File: src/rtl/enoc_traffic_harness.sv
// LFSR traffic generator and signature sink for ENoC bring-up: drives every node input and folds
// every delivery into a running signature so the mesh survives synthesis and is checkable from pins.

module enoc_traffic_harness #(
    parameter int unsigned NODES         = 16,
    parameter int unsigned DATA_W        = 32,
    parameter logic [31:0] LFSR_SEED     = 32'hACE1_0001,
    parameter int unsigned CNT_W         = 16,
    parameter int unsigned DRAIN_TIMEOUT = 1024
) (
    input  logic                           clk,
    input  logic                           reset_n,
    input  logic                           i_start,
    input  logic [7:0]                     i_rate,
    input  logic [CNT_W-1:0]               i_num_pkts,
    output logic                           o_busy,
    output logic                           o_done,
    output logic                           o_timeout,
    output logic [CNT_W+$clog2(NODES)-1:0] o_tx_count,
    output logic [CNT_W+$clog2(NODES)-1:0] o_rx_count,
    output logic [DATA_W-1:0]              o_signature,
    output logic [NODES*DATA_W-1:0]        o_net_data,
    output logic [NODES-1:0]               o_net_data_val,
    input  logic [NODES-1:0]               i_net_en,
    input  logic [NODES*DATA_W-1:0]        i_net_data,
    input  logic [NODES-1:0]               i_net_data_val,
    output logic [NODES-1:0]               o_net_en
);

    localparam int unsigned TW  = CNT_W + $clog2(NODES);
    localparam int unsigned DCW = $clog2(DRAIN_TIMEOUT + 1);

    typedef enum logic [1:0] {StIdle, StRun, StDrain, StDone} state_e;

    function automatic logic [7:0] rate_seed(input int unsigned k);
        return 8'((k % 255) + 1);
    endfunction

    function automatic logic [31:0] data_seed(input int unsigned k);
        logic [31:0] s;
        s = LFSR_SEED ^ 32'(k);
        return (s == 32'd0) ? 32'd1 : s;
    endfunction

    // Galois, right-shifting: x^8+x^6+x^5+x^4+1
    function automatic logic [7:0] rate_step(input logic [7:0] r);
        return r[0] ? ((r >> 1) ^ 8'hB8) : (r >> 1);
    endfunction

    // Galois, right-shifting: x^32+x^22+x^2+x+1
    function automatic logic [31:0] data_step(input logic [31:0] r);
        return r[0] ? ((r >> 1) ^ 32'h8020_0003) : (r >> 1);
    endfunction

    function automatic logic [DATA_W-1:0] rotl(input logic [DATA_W-1:0] x, input int unsigned s);
        logic [2*DATA_W-1:0] xx;
        xx = {x, x} >> (DATA_W - s);
        return xx[DATA_W-1:0];
    endfunction

    function automatic logic [TW-1:0] popcnt(input logic [NODES-1:0] v);
        logic [TW-1:0] c;
        c = '0;
        for (int unsigned i = 0; i < NODES; i++) c = c + TW'(v[i]);
        return c;
    endfunction

    state_e              state_q, state_d;
    logic                start_q;
    logic [7:0]          rate_cfg_q, rate_cfg_d;
    logic [CNT_W-1:0]    budget_q, budget_d;
    logic [7:0]          rate_lfsr_q [NODES];
    logic [7:0]          rate_lfsr_d [NODES];
    logic [31:0]         data_lfsr_q [NODES];
    logic [31:0]         data_lfsr_d [NODES];
    logic [CNT_W-1:0]    loaded_q [NODES];
    logic [CNT_W-1:0]    loaded_d [NODES];
    logic [DATA_W-1:0]   data_q [NODES];
    logic [DATA_W-1:0]   data_d [NODES];
    logic [NODES-1:0]    val_q, val_d;
    logic [TW-1:0]       tx_q, tx_d, rx_q, rx_d;
    logic [DATA_W-1:0]   sig_q, sig_d;
    logic                timeout_q, timeout_d;
    logic [DCW-1:0]      drain_q, drain_d;

    logic                busy, start_rise, all_sent;
    logic [NODES-1:0]    net_en, dlv, acc, xfer;
    logic [7:0]          rate_nxt [NODES];
    logic [31:0]         data_nxt [NODES];
    logic [DATA_W-1:0]   in_data [NODES];
    logic [DATA_W-1:0]   fold_term [NODES];
    logic [DATA_W-1:0]   fold;

    assign busy       = (state_q == StRun) || (state_q == StDrain);
    assign start_rise = i_start & ~start_q;
    assign net_en     = {NODES{busy}};
    assign dlv        = i_net_data_val & net_en;
    assign acc        = val_q & i_net_en;
    assign xfer       = acc;

    // Node 0 occupies the MSBs of the flattened network vectors.
    for (genvar g = 0; g < NODES; g++) begin : g_node
        assign in_data[g] = i_net_data[(NODES-1-g)*DATA_W +: DATA_W];
        assign o_net_data[(NODES-1-g)*DATA_W +: DATA_W] = data_q[g];
        assign rate_nxt[g]  = rate_step(rate_lfsr_q[g]);
        assign data_nxt[g]  = data_step(data_lfsr_q[g]);
        assign fold_term[g] = dlv[g] ? rotl(in_data[g], g % DATA_W) : '0;
    end

    always_comb begin
        fold = '0;
        for (int unsigned k = 0; k < NODES; k++) fold = fold ^ fold_term[k];
    end

    always_comb begin
        state_d    = state_q;
        rate_cfg_d = rate_cfg_q;
        budget_d   = budget_q;
        tx_d       = tx_q + popcnt(acc);
        rx_d       = rx_q + popcnt(dlv);
        sig_d      = busy ? (rotl(sig_q, 1) ^ fold) : sig_q;
        timeout_d  = timeout_q;
        drain_d    = drain_q;
        val_d      = val_q;
        all_sent   = 1'b1;
        for (int unsigned k = 0; k < NODES; k++) begin
            rate_lfsr_d[k] = rate_lfsr_q[k];
            data_lfsr_d[k] = data_lfsr_q[k];
            loaded_d[k]    = loaded_q[k];
            data_d[k]      = data_q[k];
        end

        unique case (state_q)
            StIdle, StDone: begin
                if (start_rise) begin
                    state_d    = StRun;
                    rate_cfg_d = i_rate;
                    budget_d   = i_num_pkts;
                    tx_d       = '0;
                    rx_d       = '0;
                    sig_d      = '0;
                    timeout_d  = 1'b0;
                    val_d      = '0;
                    // Reseeding per run makes a repeated run reproduce its signature.
                    for (int unsigned k = 0; k < NODES; k++) begin
                        rate_lfsr_d[k] = rate_seed(k);
                        data_lfsr_d[k] = data_seed(k);
                        loaded_d[k]    = '0;
                    end
                end
            end
            StRun: begin
                for (int unsigned k = 0; k < NODES; k++) begin
                    if (val_q[k] || (loaded_q[k] != budget_q)) all_sent = 1'b0;
                    if (xfer[k]) val_d[k] = 1'b0;
                    if ((!val_q[k] || xfer[k]) && (loaded_q[k] < budget_q)) begin
                        rate_lfsr_d[k] = rate_nxt[k];
                        if (rate_nxt[k] <= rate_cfg_q) begin
                            data_lfsr_d[k] = data_nxt[k];
                            data_d[k]      = DATA_W'(data_nxt[k]);
                            val_d[k]       = 1'b1;
                            loaded_d[k]    = loaded_q[k] + CNT_W'(1);
                        end
                    end
                end
                if (all_sent) begin
                    state_d = StDrain;
                    drain_d = '0;
                end
            end
            StDrain: begin
                if (rx_q == tx_q) begin
                    state_d = StDone;
                end else if (drain_q == DCW'(DRAIN_TIMEOUT - 1)) begin
                    state_d   = StDone;
                    timeout_d = 1'b1;
                end else begin
                    drain_d = drain_q + DCW'(1);
                end
            end
            default: state_d = StIdle;
        endcase
    end

    always_ff @(posedge clk or negedge reset_n) begin
        if (!reset_n) begin
            state_q    <= StIdle;
            start_q    <= 1'b0;
            rate_cfg_q <= '0;
            budget_q   <= '0;
            val_q      <= '0;
            tx_q       <= '0;
            rx_q       <= '0;
            sig_q      <= '0;
            timeout_q  <= 1'b0;
            drain_q    <= '0;
            for (int unsigned k = 0; k < NODES; k++) begin
                rate_lfsr_q[k] <= rate_seed(k);
                data_lfsr_q[k] <= data_seed(k);
                loaded_q[k]    <= '0;
                data_q[k]      <= '0;
            end
        end else begin
            state_q    <= state_d;
            start_q    <= i_start;
            rate_cfg_q <= rate_cfg_d;
            budget_q   <= budget_d;
            val_q      <= val_d;
            tx_q       <= tx_d;
            rx_q       <= rx_d;
            sig_q      <= sig_d;
            timeout_q  <= timeout_d;
            drain_q    <= drain_d;
            for (int unsigned k = 0; k < NODES; k++) begin
                rate_lfsr_q[k] <= rate_lfsr_d[k];
                data_lfsr_q[k] <= data_lfsr_d[k];
                loaded_q[k]    <= loaded_d[k];
                data_q[k]      <= data_d[k];
            end
        end
    end

    assign o_busy         = busy;
    assign o_done         = (state_q == StDone);
    assign o_timeout      = timeout_q;
    assign o_tx_count     = tx_q;
    assign o_rx_count     = rx_q;
    assign o_signature    = sig_q;
    assign o_net_data_val = val_q;
    assign o_net_en       = net_en;

endmodule

File: config.mk
export PLATFORM = asap7
export DESIGN_NAME = enoc_traffic_harness
export DESIGN_NICKNAME = d
export VERILOG_FILES = /design/src/rtl/enoc_traffic_harness.sv
export SDC_FILE = /design/constraint.sdc
export NUM_CORES = 2
export LEC_CHECK = 0
export BUFFER_PORTS_ARGS = -buffer_cell BUFx2_ASAP7_75t_R
export CAP_MARGIN = 0
export CORE_UTILIZATION = 60
export CORNER = TC
export DETAILED_ROUTE_END_ITERATION = 12
export PLACE_DENSITY = 0.83
export SLEW_MARGIN = 20
export SYNTH_ARGS = -nofsm -noshare
export SYNTH_HDL_FRONTEND = slang
export SYNTH_SLANG_ARGS = --single-unit
File: constraint.sdc
# times in ps, capacitances in fF
create_clock -name clk -period 1053 [get_ports clk]
set_input_delay 52.65 -clock clk [delete_from_list [all_inputs] [get_ports clk]]
set_output_delay 52.65 -clock clk [all_outputs]
set_load 1 [all_outputs]
==> results.yml <==
status:
  outcome: "finished, final reports clean"
timing:
  max_slew.worst_pin.slew_ps: 298
  hold_violations: 0
  drv_slew: 0
  rsz0062_at_grt: "no"
  fin_crit_sh_pct: 93.3
  tns_ps: 0
  hold_slack_ps: 18.4
  fmax_mhz: 1020
  setup_violations: 0
  fin_crit_ps: 983
  max_slew_margin_pct: 7.00
  finClkSkew_ps: 16.2
synthesis:
  yosysMostFrequentCell: "DFFASRHQNx1"
  syn_area_per_cell_um2: 0.150
  synth_area_leader_cell: "DFFASRHQNx1"
  synth_area_leaders: "DFFASRHQNx1 (45%), XNOR2x2 (8.8%), OA21x2 (4.1%)"
  synth-seq-cells: 1535
  syn_inst: 8617
  yosysUniqueCellTypes: 46
  synth-seq-area-share_pct: 45.0
  yosysWarnings: 1
  synth_top_area_share_pct: 45.0
  synth-main-ff-cell: "DFFASRHQNx1"
  async_flop_share_pct: 100
  syn_area_um2: 1290
  ys_top_cells_by_count: "DFFASRHQNx1 (1535), INVx1 (990), XNOR2x2 (707)"
global_route:
  track_usage_pct: 17.4
  grt_pass1_wl_um: 50600
  grt_start_max_net_pins: 146
  grt-ovfl-total: 0
  grt_pass1_vias: 83300
final_layout:
  fillers: 10000
  n_antenna_cell: 0
  fin_nets: 11700
  syn_to_final_growth_pct: 14.9
  drive_gt1_share_pct: 35.4
clock_tree:
  clkTransAtPathRegs_ps: 17
  postCtsHoldBufs: 117
  clock_latency_ps: 106
  numCtsBuffers: 82
  htreeDepth: 3
  cts_tree: "done"
  cts.sinks: 1535
  root_buffer: "BUFx16f"
  cts_buffer_depth: 3
  cts_setup_buffers: 0
routing:
  dr.pass1.iters: 5
  drcViolationCount: 0
  drt_iter0_markers: 2716
  drtAntennaViolNets: 0
  m2_length_um: 10100
  routed.top_layer: "M7"
  wl_per_cell_um: 3.03
  m4_length_um: 6000
  viasPerCell: 8.14
  wl_m3_um: 16800
  wl_um: 35100
  vias: 94400
die:
  initial_core_util_pct: 60.4
  boundaryPins: 1190
  die_height_um: 48.4
  die_x_um: 48.4
  placementRows: 171
  die_area_um2: 2350
  coreArea_um2: 2140
power_and_ir_drop:
  p_leak_nw: 1030
  p_per_area_nw_per_um2: 5510
  peakVddDrop_uv: 2860
critical_path:
  critPathMaxFanout: 145
  path_class: "reg -> reg"
  crit_arrival_ps: 1059
  worstSetupStartpointType: "flop"
  endpoint_kind: "flop"
  required_ps: 1129
placement:
  routabilityCongestion: 0.644
  hpwl_um: 26000
  io_buffer_count: 1189
hold_path:
  min_path_type: "in -> reg"
run:
  maxCapViolations: 0
-- worst paths after layout --
path	slack (ps)	startpoint	cells past startpoint	endpoint
worst max-delay path	70	state_q[1]$_DFFE_PN0P_	15	o_rx_count[19]$_DFF_PN0_
worst max register to register	70	state_q[1]$_DFFE_PN0P_	15	o_rx_count[19]$_DFF_PN0_
min in group asynchronous	23	reset_n	4	o_tx_count[13]$_DFF_PN0_
max in group asynchronous	693	reset_n	7	data_lfsr_q[27]$_DFFE_PN1P_
worst min-delay path	18	i_start	3	start_q$_DFF_PN0_
worst min register to register	55	data_lfsr_q[324]$_DFFE_PN0P_	1	data_lfsr_q[323]$_DFFE_PN0P_
-- cells by family after synthesis --
kind of cell	after synthesis	share of synthesized area (%)
other	1	0.00338
flip-flops	1535	45.0
AND/OR/NAND/NOR	2284	15.8
adder cells (fa/ha/maj)	72	0.849
AO/OA/AOI/OAI	2264	20.7
XOR/XNOR	876	10.9
buffers and inverters	1585	6.81
-- stage by stage --
| step | setup WS [ps] | utilization [%] | cell area [µm²] | total power, mW | instances |
|---|---|---|---|---|---|
| floorplan | 81.5 | - | 1360 | 5.87 | 10200 |
| global placement | 141 | 66.6 | 1430 | 6.55 | 11300 |
| detailed placement | 138 | 66.6 | 1430 | 6.62 | 11300 |
| CTS | 127 | 69.2 | 1480 | 8.16 | 11600 |
| global route | 77.3 | 69.4 | 1490 | 8.42 | 11600 |
| finish | 70.2 | 69.4 | 1490 | 8.19 | 11600 |
-- power breakdown --
part	internal, mW	leakage, nW	switching [mW]
clock network	0.904	72.1	0.642
registers	2.61	274	0.727
logic	1.78	687	1.52
-- worst max-delay path: stages (launching register included) --
cell	delay (ps)
DFFASRHQNx1	112
XNOR2x2	60
INVx8	23
BUFx6f	57
OA211x2	98
XNOR2x2	34
FAx1	65
FAx1	111
OR2x2	37
OA31x2	36
AO211x2	33
AO21x1	37
OR4x1	59
OR5x1	58
XNOR2x2	32
AND2x2	19
-- cell usage in the layout (no fill, tap or decap), types with 12 or more instances in the layout --
| cell | instances |
|---|---|
| OA21x2 | 515 |
| AOI211x1 | 14 |
| DFFASRHQNx1 | 1535 |
| AO22x1 | 97 |
| BUFx3 | 104 |
| OR3x1 | 216 |
| AND5x1 | 19 |
| INVx1 | 989 |
| AND4x1 | 42 |
| BUFx10 | 20 |
| NAND2x1 | 570 |
| NOR3x1 | 12 |
| OAI22x1 | 350 |
| FAx1 | 21 |
| BUFx2 | 1308 |
| OR5x1 | 22 |
| AOI22x1 | 55 |
| BUFx6f | 22 |
| AO211x2 | 13 |
| OR2x2 | 97 |
| AND3x1 | 454 |
| TIEHIx1 | 1535 |
| AOI21x1 | 394 |
| AO32x1 | 12 |
| AND2x2 | 569 |
| XOR2x2 | 168 |
| OAI21x1 | 195 |
| OR4x1 | 85 |
| XNOR2x2 | 707 |
| NOR2x1 | 190 |
| AO21x1 | 335 |
| OA22x2 | 18 |
| INVx5 | 12 |
| AO221x1 | 49 |
| OA211x2 | 176 |
| MAJx2 | 51 |
| BUFx24 | 81 |
-- metal layers --
layer	vias up	GRT usage [%]
M7	-	0.0943
M6	16	0.769
M5	39	5.92
M4	1203	7.09
M3	8943	34.5
M2	52100	38.5
M1	32000	-
-- flip-flops by register name, summed over array words and instances (netlist names) --
| signal | cells |
|---|---|
| budget_q | 16 |
| o_tx_count | 20 |
| o_net_data | 512 |
| start_q | 1 |
| o_timeout | 1 |
| rate_lfsr_q | 128 |
| o_signature | 32 |
| rate_cfg_q | 8 |
| state_q | 2 |
| o_rx_count | 20 |
| o_net_data_val | 16 |
| loaded_q | 256 |
| data_lfsr_q | 512 |
| drain_q | 11 |
-- cell type report --
cell class	instances	area, µm²	share of cell area [%]
repair buffers	1443	111	7.48
inverters	999	43.9	2.96
well taps	428	12.5	0.840
clock inverters	38	5.26	0.354
clock buffers	114	41.5	2.79
flip-flops and latches	1535	582	39.1
multi-input cells	5496	623	41.9
tie cells	1535	67.1	4.52
Note: power is estimated with default switching activity, not from simulation.
